[config.mk]
export PLATFORM = asap7
export DESIGN_NAME = mmio_req_router
export DESIGN_NICKNAME = d
export VERILOG_FILES = /design/src/rtl/mmio_pkg.sv /design/src/rtl/mmio_timeout_ctr.sv /design/src/rtl/mmio_req_router.sv
export SDC_FILE = /design/constraint.sdc
export NUM_CORES = 1
export LEC_CHECK = 0
export ABC_CLOCK_PERIOD_IN_PS = 332
export BUFFER_PORTS_ARGS = -buffer_cell BUFx2_ASAP7_75t_R
export CORE_UTILIZATION = 25
export CORNER = TC
export DETAILED_ROUTE_END_ITERATION = 10
export GPL_TIMING_DRIVEN = 0
export HOLD_SLACK_MARGIN = 6.0
export MAX_ROUTING_LAYER = M5
export PLACE_DENSITY_LB_ADDON = 0.2
export REMOVE_ABC_BUFFERS = 1
export SETUP_SLACK_MARGIN = 5.0
export SLEW_MARGIN = 20
export SYNTH_ARGS = -nofsm -noshare
export SYNTH_HDL_FRONTEND = slang
export SYNTH_SLANG_ARGS = --single-unit
[constraint.sdc]
# times in ps, capacitances in fF
create_clock -name cpu_clk -period 332 [get_ports cpu_clk]
set_input_delay 0 -clock cpu_clk [delete_from_list [all_inputs] [get_ports cpu_clk]]
set_output_delay 0 -clock cpu_clk [all_outputs]
set_load 0.5 [all_outputs]
[src/rtl/mmio_pkg.sv]
// Shared definitions for the MMIO request router: FSM states, default MMIO page
// and device-index width derivation.
package mmio_pkg;

  localparam logic [15:0] MMIO_PAGE_DEF = 16'h6000;

  typedef enum logic [2:0] {
    ST_IDLE    = 3'd0,
    ST_MEM_RD  = 3'd1,
    ST_DEV_REQ = 3'd2,
    ST_ACCEPT  = 3'd3,
    ST_RESP    = 3'd4
  } state_e;

  // Device-index field width; a single slot still gets a 1-bit field.
  function automatic int idx_width(input int num_dev);
    return (num_dev <= 2) ? 1 : $clog2(num_dev);
  endfunction

endpackage

[src/rtl/mmio_timeout_ctr.sv]
// Clear/enable up-counter with a terminal-count flag; clear wins over enable.
module mmio_timeout_ctr #(
  parameter int CNT_W = 8,
  parameter int TERM  = 254
) (
  input  logic clk,
  input  logic rst_n,
  input  logic clr,
  input  logic en,
  output logic tc
);

  localparam logic [CNT_W-1:0] TERM_V = CNT_W'(TERM);

  logic [CNT_W-1:0] cnt_q, cnt_d;

  always_comb begin
    cnt_d = cnt_q;
    if (clr) begin
      cnt_d = '0;
    end else if (en) begin
      cnt_d = cnt_q + CNT_W'(1);
    end
  end

  always_ff @(posedge clk or negedge rst_n) begin
    if (!rst_n) begin
      cnt_q <= '0;
    end else begin
      cnt_q <= cnt_d;
    end
  end

  assign tc = (cnt_q == TERM_V);

endmodule

[src/rtl/mmio_req_router.sv]
// Routes CPU loads/stores either to the AXI memory path or to one of NUM_DEV
// MMIO device slots over a registered req/ack handshake with timeout.
module mmio_req_router
  import mmio_pkg::*;
#(
  parameter int          NUM_DEV     = 4,
  parameter logic [15:0] MMIO_PAGE   = MMIO_PAGE_DEF,
  parameter int          IDX_LSB     = 8,
  parameter int          OFF_W       = 8,
  parameter int          TIMEOUT_CYC = 255
) (
  input  logic                  cpu_clk,
  input  logic                  cpu_reset_n,
  input  logic [31:0]           cpu_addr,
  input  logic                  cpu_memwrite,
  input  logic [31:0]           cpu_wdata,
  input  logic [3:0]            cpu_wstrb,
  input  logic                  cpu_memread,
  output logic                  cpu_req_ready,
  output logic [31:0]           cpu_rdata,
  output logic                  cpu_rdata_valid,
  input  logic                  cpu_rdata_ready,
  output logic [31:0]           mem_addr,
  output logic [31:0]           mem_wdata,
  output logic [3:0]            mem_wstrb,
  output logic                  mem_write,
  output logic                  mem_read,
  input  logic                  mem_req_ready,
  input  logic [31:0]           mem_rdata,
  input  logic                  mem_rdata_valid,
  output logic                  mem_rdata_ready,
  output logic [NUM_DEV-1:0]    dev_req,
  output logic                  dev_we,
  output logic [OFF_W-1:0]      dev_off,
  output logic [31:0]           dev_wdata,
  output logic [3:0]            dev_wstrb,
  input  logic [NUM_DEV-1:0]    dev_ack,
  input  logic [32*NUM_DEV-1:0] dev_rdata,
  output logic                  err_sticky,
  input  logic                  err_clr
);

  localparam int IDX_W = idx_width(NUM_DEV);
  localparam int CNT_W = $clog2(TIMEOUT_CYC + 1);

  state_e               state_q, state_d;
  logic [NUM_DEV-1:0]   dev_req_q, dev_req_d;
  logic                 dev_we_q, dev_we_d;
  logic [OFF_W-1:0]     dev_off_q, dev_off_d;
  logic [31:0]          dev_wdata_q, dev_wdata_d;
  logic [3:0]           dev_wstrb_q, dev_wstrb_d;
  logic [IDX_W-1:0]     idx_q, idx_d;
  logic [31:0]          rdata_q, rdata_d;
  logic                 err_q, err_d;

  logic                 req, is_mmio, idx_ok, err_set;
  logic [IDX_W-1:0]     idx_in;
  logic                 ack_sel;
  logic [31:0]          rdata_sel;
  logic                 ctr_clr, ctr_en, ctr_tc;

  assign mem_addr  = cpu_addr;
  assign mem_wdata = cpu_wdata;
  assign mem_wstrb = cpu_wstrb;

  assign dev_req    = dev_req_q;
  assign dev_we     = dev_we_q;
  assign dev_off    = dev_off_q;
  assign dev_wdata  = dev_wdata_q;
  assign dev_wstrb  = dev_wstrb_q;
  assign err_sticky = err_q;

  // Address decode and per-slot selection by the latched index.
  always_comb begin
    req     = cpu_memread | cpu_memwrite;
    is_mmio = (cpu_addr[31:16] == MMIO_PAGE);
    idx_in  = cpu_addr[IDX_LSB +: IDX_W];
    idx_ok  = (int'(idx_in) < NUM_DEV);
    ack_sel   = 1'b0;
    rdata_sel = '0;
    for (int i = 0; i < NUM_DEV; i++) begin
      if (idx_q == IDX_W'(i)) begin
        ack_sel   = dev_ack[i];
        rdata_sel = dev_rdata[32*i +: 32];
      end
    end
  end

  mmio_timeout_ctr #(
    .CNT_W (CNT_W),
    .TERM  (TIMEOUT_CYC - 1)
  ) u_timeout (
    .clk   (cpu_clk),
    .rst_n (cpu_reset_n),
    .clr   (ctr_clr),
    .en    (ctr_en),
    .tc    (ctr_tc)
  );

  always_comb begin
    state_d     = state_q;
    dev_req_d   = dev_req_q;
    dev_we_d    = dev_we_q;
    dev_off_d   = dev_off_q;
    dev_wdata_d = dev_wdata_q;
    dev_wstrb_d = dev_wstrb_q;
    idx_d       = idx_q;
    rdata_d     = rdata_q;
    err_set     = 1'b0;
    ctr_clr     = 1'b0;
    ctr_en      = 1'b0;
    cpu_req_ready   = 1'b0;
    cpu_rdata       = rdata_q;
    cpu_rdata_valid = 1'b0;
    mem_write       = 1'b0;
    mem_read        = 1'b0;
    mem_rdata_ready = 1'b0;

    unique case (state_q)
      ST_IDLE: begin
        // Simultaneous read and write is handled as a write and flagged.
        if (cpu_memread && cpu_memwrite) err_set = 1'b1;
        if (!is_mmio) begin
          mem_write     = cpu_memwrite;
          mem_read      = cpu_memread & ~cpu_memwrite;
          cpu_req_ready = mem_req_ready;
          if (mem_req_ready && cpu_memread && !cpu_memwrite) state_d = ST_MEM_RD;
        end else if (req) begin
          idx_d       = idx_in;
          dev_we_d    = cpu_memwrite;
          dev_off_d   = cpu_addr[OFF_W-1:0];
          dev_wdata_d = cpu_wdata;
          dev_wstrb_d = cpu_wstrb;
          rdata_d     = '0;
          ctr_clr     = 1'b1;
          if (idx_ok) begin
            for (int i = 0; i < NUM_DEV; i++) dev_req_d[i] = (idx_in == IDX_W'(i));
            state_d = ST_DEV_REQ;
          end else begin
            err_set = 1'b1;
            state_d = ST_ACCEPT;
          end
        end
      end
      ST_MEM_RD: begin
        cpu_rdata       = mem_rdata;
        cpu_rdata_valid = mem_rdata_valid;
        mem_rdata_ready = cpu_rdata_ready;
        if (mem_rdata_valid && cpu_rdata_ready) state_d = ST_IDLE;
      end
      ST_DEV_REQ: begin
        ctr_en = 1'b1;
        // A real ack wins over a timeout landing in the same cycle.
        if (ack_sel) begin
          dev_req_d = '0;
          rdata_d   = dev_we_q ? 32'h0 : rdata_sel;
          state_d   = ST_ACCEPT;
        end else if (ctr_tc) begin
          dev_req_d = '0;
          rdata_d   = '0;
          err_set   = 1'b1;
          state_d   = ST_ACCEPT;
        end
      end
      ST_ACCEPT: begin
        cpu_req_ready = 1'b1;
        state_d       = dev_we_q ? ST_IDLE : ST_RESP;
      end
      ST_RESP: begin
        cpu_rdata_valid = 1'b1;
        if (cpu_rdata_ready) state_d = ST_IDLE;
      end
      default: state_d = ST_IDLE;
    endcase

    err_d = err_set ? 1'b1 : (err_clr ? 1'b0 : err_q);
  end

  always_ff @(posedge cpu_clk or negedge cpu_reset_n) begin
    if (!cpu_reset_n) begin
      state_q     <= ST_IDLE;
      dev_req_q   <= '0;
      dev_we_q    <= 1'b0;
      dev_off_q   <= '0;
      dev_wdata_q <= '0;
      dev_wstrb_q <= '0;
      idx_q       <= '0;
      rdata_q     <= '0;
      err_q       <= 1'b0;
    end else begin
      state_q     <= state_d;
      dev_req_q   <= dev_req_d;
      dev_we_q    <= dev_we_d;
      dev_off_q   <= dev_off_d;
      dev_wdata_q <= dev_wdata_d;
      dev_wstrb_q <= dev_wstrb_d;
      idx_q       <= idx_d;
      rdata_q     <= rdata_d;
      err_q       <= err_d;
    end
  end

endmodule

==> metrics.md, run 1 <==
| Metric | Value |
|---|---|
| GRT overflow | 0 |
| Final core utilization | 40.82% |
| Worst hold slack | a little over 10 ps |
| # DRC | 0 |
| Ant. Diodes | 0 |
| Combinational share of power | 49.8% |
| Vias in the first global route | a little under 9k |
| TritonCTS clock tree | built |
| Post-synthesis sequential area ratio | 39.41% |
| Cell area after synthesis | 91.39 sq um |
| FMAX | 3118 MHz |
| VDD IR max | 0.002164 V |
| I/O Buffers | 382 |
| Pleak | about 130 nW |
| Crit path launch type | register |
| Top cell type's share of synthesized area | 39.41% |
| Commonest cells after routing, fill and taps aside | BUFx2 (636), AO21x1 (148), AND2x2 (114) |
| Gpl congestion | 0.6224 |
| HP Class | in -> reg |
| Share of post-route cells with drive strength above 1 | between 60% and 70% |
| Syn Area/Cell | 0.1196 sq um |
| Final instance area | 147.1 sq um |
| Via Count | 9386 |
| Starting DRT DRC Count | 175 |
| Die Footprint | 446.0 sq um |
| Most common cell after layout, fill and taps aside | BUFx2 |
| HPWL Detailed | 2254 microns |
| Yosys Warn Count | 1 |
| Core ar. | 360.3 sq um |
| Leading area contributor after synthesis | DFFASRHQNx1 |
| Skew-Pair Late Insertion Delay | 68 ps |
| RSZ-0062 raised after global routing | yes |
| Post-synthesis register bit count | 95 |
| Worst-path maximum fanout | 6 |
| Netlist cell types | 26 |
| Seq pwr share | around 30% |
| Vias/cell | 5.907 |
| Clock tree buffer depth | 2 |
| Initial core utilization | 25.37% |
| Outcome | finished clean |
| CP Data Required Time | around 380 ps |
| Chip Height | 21.12 microns |
| Final clock skew | between 4 and 5 ps |
| P per Cell Area | 6617 nW/um^2 |
| Routed Wire Length | about 3300 microns |
| Final hold violation count | 0 |
| Cell-internal power | approximately 0.62 mW |
| Nets | between 1.5k and 2k |
| Worst-margin pin slew | 149.6 ps |
| CP arrival | roughly 370 ps |
| Fill cells | about 1.8k |
| Drt pass-1 iters | 4 |
| I/O pins | 395 |
| Largest net degree at the start of global routing | 49 |
| Area Growth Syn to Fin | 60.91% |
| Crit path capture type | register |
| Die Span X | about 21 microns |
| CTS root buffer | BUFx4 |
| Final slew viol count | 0 |
| CTS clk-pin slew, worst paths | approximately 30 ps |
| Critical path class | reg -> reg |
| Register area | 36.01 sq um |
| GRT Total Usage | 11.49% |
| Multi-input gate area | 43.36 sq um |
| Psw | 0.3488 mW |
| Cell Rows | 70 |
| Final Setup Violations | 0 |
| Max_cap viols | 0 |
| DP Area | 122.2 sq um |
| H-tree Lvls | 3 |
| Net Sw Frac | 35.85% |
| Synth area leaders | DFFASRHQNx1 (39%), AO21x1 (14%), AND2x2 (11%) |
| Cells after Synth | 764 |
| First-pass GRT wire length | 5012 microns |
| ANT nets after route | 0 |
| Clock network power share | ~21% |
| Total CTS buffers | 9 |
| Final period util | 96.60% |
| Max transition margin | 53.24% |
| Min Tclk post-route | roughly 320 ps |
| Clock sinks | 95 |
| WL/cell | about 2.1 microns |
-- layout make-up --
class | count | share of cell area (%)
Clock buffer | 11 | 0.8130
Tie cell | 95 | 2.826
Multi-Input combinational cell | 459 | 29.49
Inverter | 98 | 3.064
Timing Repair inverter | 1 | 0.05949
Clock inverter | 5 | 0.5949
Sequential cell | 95 | 24.49
Tap cell | 140 | 2.776
Timing Repair Buffer | 685 | 35.89
-- through the flow --
step	total power, mW	setup slack (ps)	setup TNS, ps	cells
global placement	0.6597	-622.1	-35059	1265
CTS	0.9614	-3.687	-3.687	1565
global route	1.019	0.3932	0	1589
floorplan	0.5118	-368.6	-16985	743
detailed placement	0.7027	-180.1	-6507	1285
finish	0.9730	11.30	0	1589
-- power by group through the flow --
stage	registers [mW]	clock network [mW]	logic (mW)
detailed placement	0.297	0	0.406
CTS	0.289	0.206	0.466
global route	0.291	0.215	0.512
global placement	0.298	0	0.362
floorplan	0.293	0	0.218
finish	0.289	0.200	0.484
-- cells by family after synthesis --
kind of cell	synth area share, %
AND/OR/NAND/NOR	21.81
flip-flops	39.41
XOR/XNOR	0.5265
AO/OA/AOI/OAI	23.77
buffers and inverters	14.44
other	0.04786
-- registers in the layout (all words and copies together), names as in the netlist, 2 cells and up --
register / cells
dev_off: 8
dev_req: 4
dev_wdata: 32
dev_wstrb: 4
idx_q: 2
rdata_q: 32
state_q: 3
u_timeout.cnt_q: 8
-- layer usage --
layer | part of all wire [%] | GRT usage (%) | vias to the layer above | wire length [microns]
M7 | 0 | - | - | 0
M6 | 0 | - | 0 | 0
M5 | 4.7 | 2.903 | 0 | 156
M4 | 11 | 3.907 | 173 | 364
M3 | 43 | 16.01 | 671 | 1450
M2 | 41 | 20.69 | 4870 | 1373
M1 | - | - | 3672 | -
-- worst paths after layout --
check	startpoint	to	slack, ps	cells after the start
max in group asynchronous	cpu_reset_n	rdata_q[16]$_DFFE_PN0P_	197	6
min reg2reg	dev_we$_DFFE_PN0P_	state_q[2]$_DFFE_PN0P_	67	1
max reg2reg	state_q[1]$_DFFE_PN0P_	u_timeout.cnt_q[5]$_DFFE_PN0P_	11	7
min	dev_rdata[5]	rdata_q[5]$_DFFE_PN0P_	10	5
max	state_q[1]$_DFFE_PN0P_	u_timeout.cnt_q[5]$_DFFE_PN0P_	11	7
min in group asynchronous	cpu_reset_n	state_q[2]$_DFFE_PN0P_	19	5
-- cells in the mapped netlist, drive strengths merged --
| cell type | count |
|---|---|
| NOR2 | 37 |
| AO32 | 7 |
| AND2 | 114 |
| OR5 | 3 |
| OAI21 | 2 |
| TIEHI | 1 |
| AND3 | 13 |
| DFFASRHQN | 95 |
| OR3 | 9 |
| BUF | 115 |
| AO21 | 180 |
| OA21 | 2 |
| INV | 98 |
| OA211 | 34 |
| XNOR2 | 1 |
| NAND2 | 7 |
| OAI22 | 1 |
| OR4 | 5 |
| XOR2 | 2 |
| AOI211 | 1 |
| NOR3 | 1 |
| OR2 | 36 |
-- worst max-delay path: stages, from the launching register on --
cell         delay (ps)
DFFASRHQNx1          71
BUFx3                27
BUFx3                17
OR3x2                42
OR5x1                62
OR2x2                32
XOR2x2               33
AND2x2               19
-- timing repair --
item	4_1_cts	5_1_grt
hold buffers	244	10
setup buffers	16	13
gates cloned	5	1
endpoints found under the setup margin	79	73
hold endpoints to repair	187	7
gates resized for setup	21	1
pin swaps	2	9
No activity file was read; power rests on OpenSTA's default activity.
==> run 2, diff against run 1 <==
--- a/config.mk
+++ b/config.mk
@@ -7,6 +7,7 @@
 export LEC_CHECK = 0
 export ABC_CLOCK_PERIOD_IN_PS = 332
 export BUFFER_PORTS_ARGS = -buffer_cell BUFx2_ASAP7_75t_R
+export CAP_MARGIN = 20
 export CORE_UTILIZATION = 25
 export CORNER = TC
 export DETAILED_ROUTE_END_ITERATION = 10
@@ -19,4 +20,6 @@
 export SLEW_MARGIN = 20
 export SYNTH_ARGS = -nofsm -noshare
 export SYNTH_HDL_FRONTEND = slang
+export SYNTH_HIERARCHICAL = 1
+export SYNTH_MINIMUM_KEEP_SIZE = 0
 export SYNTH_SLANG_ARGS = --single-unit
==> metrics.md, run 2 <==
| Metric | Value |
|---|---|
| Post-Layout Cell Count | 1789 (+13%) |
| Fill cells | 1857 (+1.1%) |
| Nets | 1882 (+12%) |
| GRT overflow | 0 (unchanged) |
| Commonest cells after routing, fill and taps aside | BUFx2 (798), INVx1 (136), DFFASRHQNx1 (95), TIEHIx1 (95), AO21x1 (85) |
| Netlist cell types | 27 (+3.8%) |
| Leading area contributor after synthesis | DFFASRHQNx1 |
| Top cell type's share of synthesized area | 38.79% (-0.61 points) |
| Core ar. | 368.5 sq um (+2.3%) |
| Gpl congestion | 0.6127 (-1.6%) |
| Psw | 0.3019 mW (-13%) |
| TritonCTS clock tree | built |
| Final period util | 96.29% (-0.31 points) |
| Adder-Cell Fraction of Synth Area | 0% (unchanged) |
| Syn Area/Cell | 0.1187 sq um (-0.76%) |
| Area Growth Syn to Fin | 75.75% |
| Total CTS buffers | 9 (unchanged) |
| Vias/cell | 5.768 (-2.4%) |
| Seq pwr share | 27.4% (-2.3 points) |
| Worst hold slack | 11.94 ps (+1.741 ps) |
| Largest net degree at the start of global routing | 39 (-20%) |
| Starting DRT DRC Count | 180 (+2.9%) |
| Min Tclk post-route | 319.7 ps (-1.013 ps) |
| I/O Buffers | 382 (unchanged) |
| Skew-Pair Late Insertion Delay | 68 ps (about the same) |
| WL/cell | 1.824 microns (-13%) |
| H-tree Lvls | 3 (unchanged) |
| Worst-path maximum fanout | 7 (+1) |
| Cells after Synth | 782 (+2.4%) |
| Most common cell in the netlist | INVx1 |
| VDD IR max | 0.001737 V (-20%) |
| Crit path capture type | register |
| Inst Count DP | 1321 (+2.8%) |
| Dominant synthesized flop cell | DFFASRHQNx1 |
| Cell area after synthesis | 92.83 sq um (+1.6%) |
| Hold EP | rdata_q[2]$_DFFE_PN0P_ |
| Drt pass-1 iters | 4 (unchanged) |
| Fraction of registers with async set/reset | 100.0% (unchanged) |
| Post-synthesis sequential area ratio | 38.79% (-0.61 points) |
| Via Count | 10.32k (+9.9%) |
| Clock network power share | 23.8% (+3.3 points) |
| R2R Path End | u_timeout/cnt_q[4]$_DFFE_PN0P_ |
| Clock tree buffer depth | 2 (unchanged) |
| Simple-Gate Fraction of Synth Area | 22.15% (+0.34 points) |
| Hold_sp | dev_rdata[2] |
| Vias in the first global route | 9461 (+6.1%) |
| Worst-margin pin slew | 133.8 ps (-15.79 ps) |
| Setup WS pre-CTS | -203.0 ps (-22.85 ps) |
| HPWL Detailed | 2320 microns (+2.9%) |
| Final slew viol count | 0 (unchanged) |
| RSZ-0062 raised after global routing | yes |
| FMAX | 3128 MHz (+0.32%) |
| CTS root buffer | BUFx4 |
| WHS Path Cells | 7 (+2) |
| Combinational share of power | 48.8% (-1.0 points) |
| Yosys Warn Count | 33 (+32) |
| GRT Total Usage | 10.76% (-0.72 points) |
| Largest family of logic cells by synthesized area | compound AO/OA/AOI/OAI gates |
| Post-synthesis register bit count | 95 (unchanged) |
| Power consumption | 0.8534 mW (-12%) |
| Critical path class | reg -> reg |
| Chip Height | 21.27 microns (+0.71%) |
| Routed Wire Length | 3263 microns (-2.5%) |
| Outcome | finished clean |
| Cell Rows | 71 (+1.4%) |
| Launch point of the worst reg-to-reg path | state_q[0]$_DFFE_PN0P_ |
| Final Setup Violations | 0 (unchanged) |
| Ant. Diodes | 0 (unchanged) |
| Synth area leaders | DFFASRHQNx1 (39%), OA211x2 (8.5%), BUFx2 (8.2%) |
| Net Sw Frac | 35.38% (-0.47 points) |
| Flop2flop setup slack | 12 ps (about the same) |
| Most common cell after layout, fill and taps aside | BUFx2 |
| Worst reg2reg path depth | 7 (unchanged) |
| Clock sinks | 95 (unchanged) |
| Final clock skew | 5.423 ps (+0.6265 ps) |
| I/O pins | 395 (unchanged) |
| Die Footprint | 452.4 sq um (+1.4%) |
| P per Cell Area | 5230 nW/um^2 (-21%) |
| Die Span X | 21.27 microns (+0.71%) |
| Cell-internal power | 0.5513 mW (-12%) |
| CP arrival | 371 ps (about the same) |
| Worst Slack Setup Final | 12.31 ps (+1.013 ps) |
| Final hold violation count | 0 (unchanged) |
| Final core utilization | 44.27% (+3.5 points) |
| CP Data Required Time | 383 ps (about the same) |
| Commonest cells post-synth | INVx1 (139), BUFx2 (104), DFFASRHQNx1 (95), AO21x1 (85), NAND2x1 (72) |
| Xor/xnor share of the synthesized area | 0.6911% (+0.16 points) |
| Max_cap viols | 0 (unchanged) |
| HP Class | in -> reg |
| Initial core utilization | 25.19% (-0.18 points) |
| Max transition margin | 58.18% (+4.9 points) |
| Crit path launch type | register |
| Pleak | 159.8 nW (+22%) |
| Share of post-route cells with drive strength above 1 | 62.30% (-2.3 points) |
| # DRC | 0 (unchanged) |
| CTS clk-pin slew, worst paths | 31 ps (+2 ps) |
| ANT nets after route | 0 (unchanged) |
| Compound-Gate Fraction of Synth Area | 22.24% (-1.5 points) |
| First-pass GRT wire length | 4818 microns (-3.9%) |
==> run 2: cell types whose count changed after synthesis, moves of 33 or more <==
cell | previous run | this run
NAND2x1 | 7 | 72
OA211x2 | 34 | 68
INVx1 | 98 | 139
AO21x1 | 150 | 85
OR2x2 | 36 | 3
OAI21x1 | 2 | 35
AND2x2 | 114 | 49
==> run 2: critical path: stages (launching register included) <==
cell and delay [ps]:
DFFASRHQNx1 69, BUFx3 26, AND3x4 34, AND3x2 38
NOR2x2 16, OR5x1 59, XOR2x2 39, AND2x2 19
==> run 2: power groups by stage <==
stage | clock network (mW) | registers (mW) | logic (mW)
floorplan | 0 | 0.243 | 0.149
global placement | 0 | 0.244 | 0.309
detailed placement | 0 | 0.243 | 0.307
CTS | 0.212 | 0.234 | 0.392
global route | 0.221 | 0.234 | 0.439
finish | 0.203 | 0.234 | 0.416
==> run 2: layout make-up <==
cell class / count / area [sq um] / share of cell area (%)
inverter: 139 / 6.167 / 3.780
tie: 95 / 4.155 / 2.547
timing repair buffer: 870 / 68.13 / 41.76
clock inverter: 6 / 0.8456 / 0.5183
sequential: 95 / 36.01 / 22.07
clock buffer: 10 / 1.123 / 0.6881
multi-input combinational: 432 / 42.57 / 26.09
tap: 142 / 4.141 / 2.538
==> run 2: metrics by stage <==
| step | instance area, sq um | setup TNS (ps) |
|---|---|---|
| 4_1_cts | 151.6 | 0 |
| 6_report | 163.2 | 0 |
| 2_1_floorplan | 88.09 | -18484 |
| 5_1_grt | 163.2 | 0 |
| 3_3_place_gp | 120.1 | -31320 |
| 3_5_place_dp | 125.8 | -6916 |
==> run 2: cells by family after synthesis <==
kind of cell    after synthesis
simple gates                230
flops                        95
compound gates              198
xor+xnor                      4
other cells                   2
buf+inv                     253
==> run 2: worst max-delay path by stage <==
stage / start / end / slack (ps) / cells after the start
after floorplan: idx_q[1]$_DFFE_PN0P_ / rdata_q[0]$_DFFE_PN0P_ / -406 / 4
after global placement: idx_q[1]$_DFFE_PN0P_ / rdata_q[11]$_DFFE_PN0P_ / -542 / 4
after detailed placement: idx_q[0]$_DFFE_PN0P_ / rdata_q[28]$_DFFE_PN0P_ / -203 / 8
after CTS: state_q[0]$_DFFE_PN0P_ / u_timeout/cnt_q[4]$_DFFE_PN0P_ / 0.7 / 7
after global routing: state_q[2]$_DFFE_PN0P_ / cpu_rdata[3] / 0.5 / 8
final: state_q[0]$_DFFE_PN0P_ / u_timeout/cnt_q[4]$_DFFE_PN0P_ / 12 / 7
==> run 2: routing by layer <==
metal | wire length, microns | track usage [%] | share of wire (%)
M2 | 1332 | 18.80 | 41
M3 | 1449 | 15.25 | 44
M4 | 301 | 3.584 | 9.2
M5 | 179 | 3.091 | 5.5
M6 | 0 | - | 0
M7 | 0 | - | 0
==> run 2: timing repair <==
action	in CTS	in global routing
hold buffers	274	145
endpoints found under the hold margin	189	47
pin swaps	9	8
gates cloned	2	0
setup endpoints to repair	98	67
resized for setup	32	7
setup buffers	26	9
==> run 3, diff against run 2 <==
--- a/config.mk
+++ b/config.mk
@@ -5,7 +5,7 @@
 export SDC_FILE = /design/constraint.sdc
 export NUM_CORES = 1
 export LEC_CHECK = 0
-export ABC_CLOCK_PERIOD_IN_PS = 332
+export ABC_CLOCK_PERIOD_IN_PS = 400
 export BUFFER_PORTS_ARGS = -buffer_cell BUFx2_ASAP7_75t_R
 export CAP_MARGIN = 20
 export CORE_UTILIZATION = 25
==> constraint.sdc (replaced) <==
# times in ps, capacitances in fF
create_clock -name cpu_clk -period 400 [get_ports cpu_clk]
set_input_delay 0 -clock cpu_clk [delete_from_list [all_inputs] [get_ports cpu_clk]]
set_output_delay 0 -clock cpu_clk [all_outputs]
set_load 0.5 [all_outputs]
==> metrics.md, run 3 (same netlist as run 2, synthesis figures left out) <==
| Metric | Value |
|---|---|
| Max transition margin | 58.24% (+0.059 points) |
| Ant. Diodes | 0 (unchanged) |
| CP startpoint | idx_q[0]$_DFFE_PN0P_ |
| Largest net degree at the start of global routing | 39 (unchanged) |
| Outcome | finished clean |
| VDD IR max | 0.001436 V (-17%) |
| Final core utilization | 42.51% (-1.8 points) |
| Critical-path cell list | BUFx3 > OA211x2 > OR4x1 > BUFx6f > BUFx6f > BUFx6f > OR3x1 > OAI21x1 |
| Starting DRT DRC Count | 163 (-9.4%) |
| Post-Layout Cell Count | 1727 (-3.5%) |
| FMAX | 2681 MHz (-14%) |
| Most common cell after layout, fill and taps aside | BUFx2 |
| Pleak | 152.4 nW (-4.6%) |
| Chip Height | 21.27 microns (unchanged) |
| HPWL Detailed | 2320 microns (unchanged) |
| Area Growth Syn to Fin | 68.75% |
| I/O pins | 395 (unchanged) |
| Kind of cell adding the most delay to the critical path | buffers and inverters |
| Critical path class | reg -> reg |
| Slowest CP cell | DFFASRHQNx1 |
| Inst Count DP | 1321 (unchanged) |
| Min Tclk post-route | 372.9 ps (+53.26 ps) |
| Total CTS buffers | 9 (unchanged) |
| Hold_sp | dev_rdata[113] |
| GRT overflow | 0 (unchanged) |
| Crit path capture type | register |
| Via Count | 9907 (-4.0%) |
| Clock tree buffer depth | 2 (unchanged) |
| Share of post-route cells with drive strength above 1 | 60.13% (-2.2 points) |
| CTS root buffer | BUFx4 |
| Worst-path maximum fanout | 17 (+10) |
| Final hold violation count | 0 (unchanged) |
| Skew-Pair Late Insertion Delay | 69 ps (about the same) |
| Multi-input gate area | 41.96 sq um (-1.4%) |
| Vias in the first global route | 9309 (-1.6%) |
| Top cell by count, worst path | BUFx6f |
| Final period util | 93.24% (-3.1 points) |
| Worst-margin pin slew | 133.6 ps (-0.1900 ps) |
| Cell Rows | 71 (unchanged) |
| Die Span X | 21.27 microns (unchanged) |
| Routed Wire Length | 3078 microns (-5.7%) |
| H-tree Lvls | 3 (unchanged) |
| Drt pass-1 iters | 4 (unchanged) |
| CP arrival | 422 ps (+51 ps) |
| Final clock skew | 5.160 ps (-0.2634 ps) |
| # DRC | 0 (unchanged) |
| Fill cells | 1914 (+3.1%) |
| Register area | 36.01 sq um (unchanged) |
| Nets | 1820 (-3.3%) |
| Worst stage delay on the critical path | 76 ps (+6 ps) |
| CP Data Required Time | 449 ps (+65 ps) |
| Die Footprint | 452.4 sq um (unchanged) |
| First-pass GRT wire length | 4703 microns (-2.4%) |
| WL/cell | 1.782 microns (-2.3%) |
| Clock sinks | 95 (unchanged) |
| Launch point of the worst reg-to-reg path | idx_q[0]$_DFFE_PN0P_ |
| P per Cell Area | 4250 nW/um^2 (-19%) |
| Max_cap viols | 0 (unchanged) |
| Gpl congestion | 0.6127 (unchanged) |
| Commonest cells after routing, fill and taps aside | BUFx2 (763), INVx1 (138), DFFASRHQNx1 (95), TIEHIx1 (95), AO21x1 (85) |
| HP Class | in -> reg |
| CTS clk-pin slew, worst paths | 31 ps (about the same) |
| Vias/cell | 5.737 (-0.55%) |
| Setup WS pre-CTS | -135.0 ps (+68.00 ps) |
| Worst Slack Setup Final | 27.05 ps (+14.74 ps) |
| ANT nets after route | 0 (unchanged) |
| Initial core utilization | 25.19% (unchanged) |
| WP buf/inv | 4 (+3) |
| GRT Total Usage | 10.46% (-0.31 points) |
| TritonCTS clock tree | built |
| I/O Buffers | 382 (unchanged) |
| Final Setup Violations | 0 (unchanged) |
| Core ar. | 368.5 sq um (unchanged) |
| Crit path launch type | register |
| RSZ-0062 raised after global routing | yes |
| Final slew viol count | 0 (unchanged) |
==> run 3: cell count changes in the layout (fill, tap and decap cells not counted), sizes merged <==
cell	previous run	this run
BUF	880	818
==> run 3: repair_timing <==
item / CTS / global route
hold buffers: 271 / 111
resized for setup: 4 / 0
pin swaps: 0 / 0
endpoints found under the hold margin: 189 / 35
gates cloned: 0 / 0
setup buffers: 7 / 3
setup endpoints to repair: 56 / 15
==> run 3: per-layer routing <==
metal | vias to the layer above | track usage (%) | share of wire (%) | wire length, microns
M1 | 3966 | - | - | -
M2 | 5157 | 18.27 | 41 | 1261
M3 | 594 | 14.50 | 44 | 1349
M4 | 190 | 3.901 | 9.9 | 306
M5 | 0 | 2.993 | 5.2 | 160
M6 | 0 | - | 0 | 0
M7 | - | - | 0 | 0
==> run 3: final cells by class <==
class / count / share of cell area (%)
flip-flops and latches: 95 / 22.99
tie cells: 95 / 2.653
clock inverters: 6 / 0.5398
clock buffers: 10 / 0.7167
inverters: 139 / 3.891
well taps: 142 / 2.643
repair buffers: 808 / 39.78
multi-input cells: 432 / 26.79
==> run 3: power by group <==
part	internal, mW	switching (mW)
combinational	0.176	0.127
sequential	0.192	0.00173
clock	0.0610	0.108
total	0.429	0.237
==> run 3: worst register-to-register path, stage delays in order, from the launching register on <==
cell and delay [ps]:
DFFASRHQNx1 76, BUFx3 42, OA211x2 54, OR4x1 51, BUFx6f 29, BUFx6f 28, BUFx6f 28, OR3x1 38
OAI21x1 10
==> run 3: per-stage QoR <==
| step | hold WS (ps) | power [mW] | area (sq um) | TNS (ps) |
|---|---|---|---|---|
| 5_1_grt | 6.024 | 0.6982 | 156.6 | 0 |
| 6_report | 9.313 | 0.6658 | 156.6 | 0 |
| 3_3_place_gp | 0.01884 | 0.4589 | 120.1 | -23259 |
| 2_1_floorplan | -21.16 | 0.3253 | 88.09 | -12550 |
| 4_1_cts | -23.71 | 0.6643 | 148.3 | 0 |
| 3_5_place_dp | 0.01884 | 0.4566 | 125.8 | -3661 |
==> run 3: worst paths after layout <==
path / to / slack (ps) / cells past startpoint
max: rdata_q[21]$_DFFE_PN0P_ / 27 / 8
min: rdata_q[17]$_DFFE_PN0P_ / 9 / 7
max reg2reg: rdata_q[21]$_DFFE_PN0P_ / 27 / 8
min reg2reg: rdata_q[12]$_DFFE_PN0P_ / 56 / 1
max in group asynchronous: err_sticky$_DFFE_PN0P_ / 282 / 6
min in group asynchronous: dev_wdata[25]$_DFFE_PN0P_ / 15 / 5
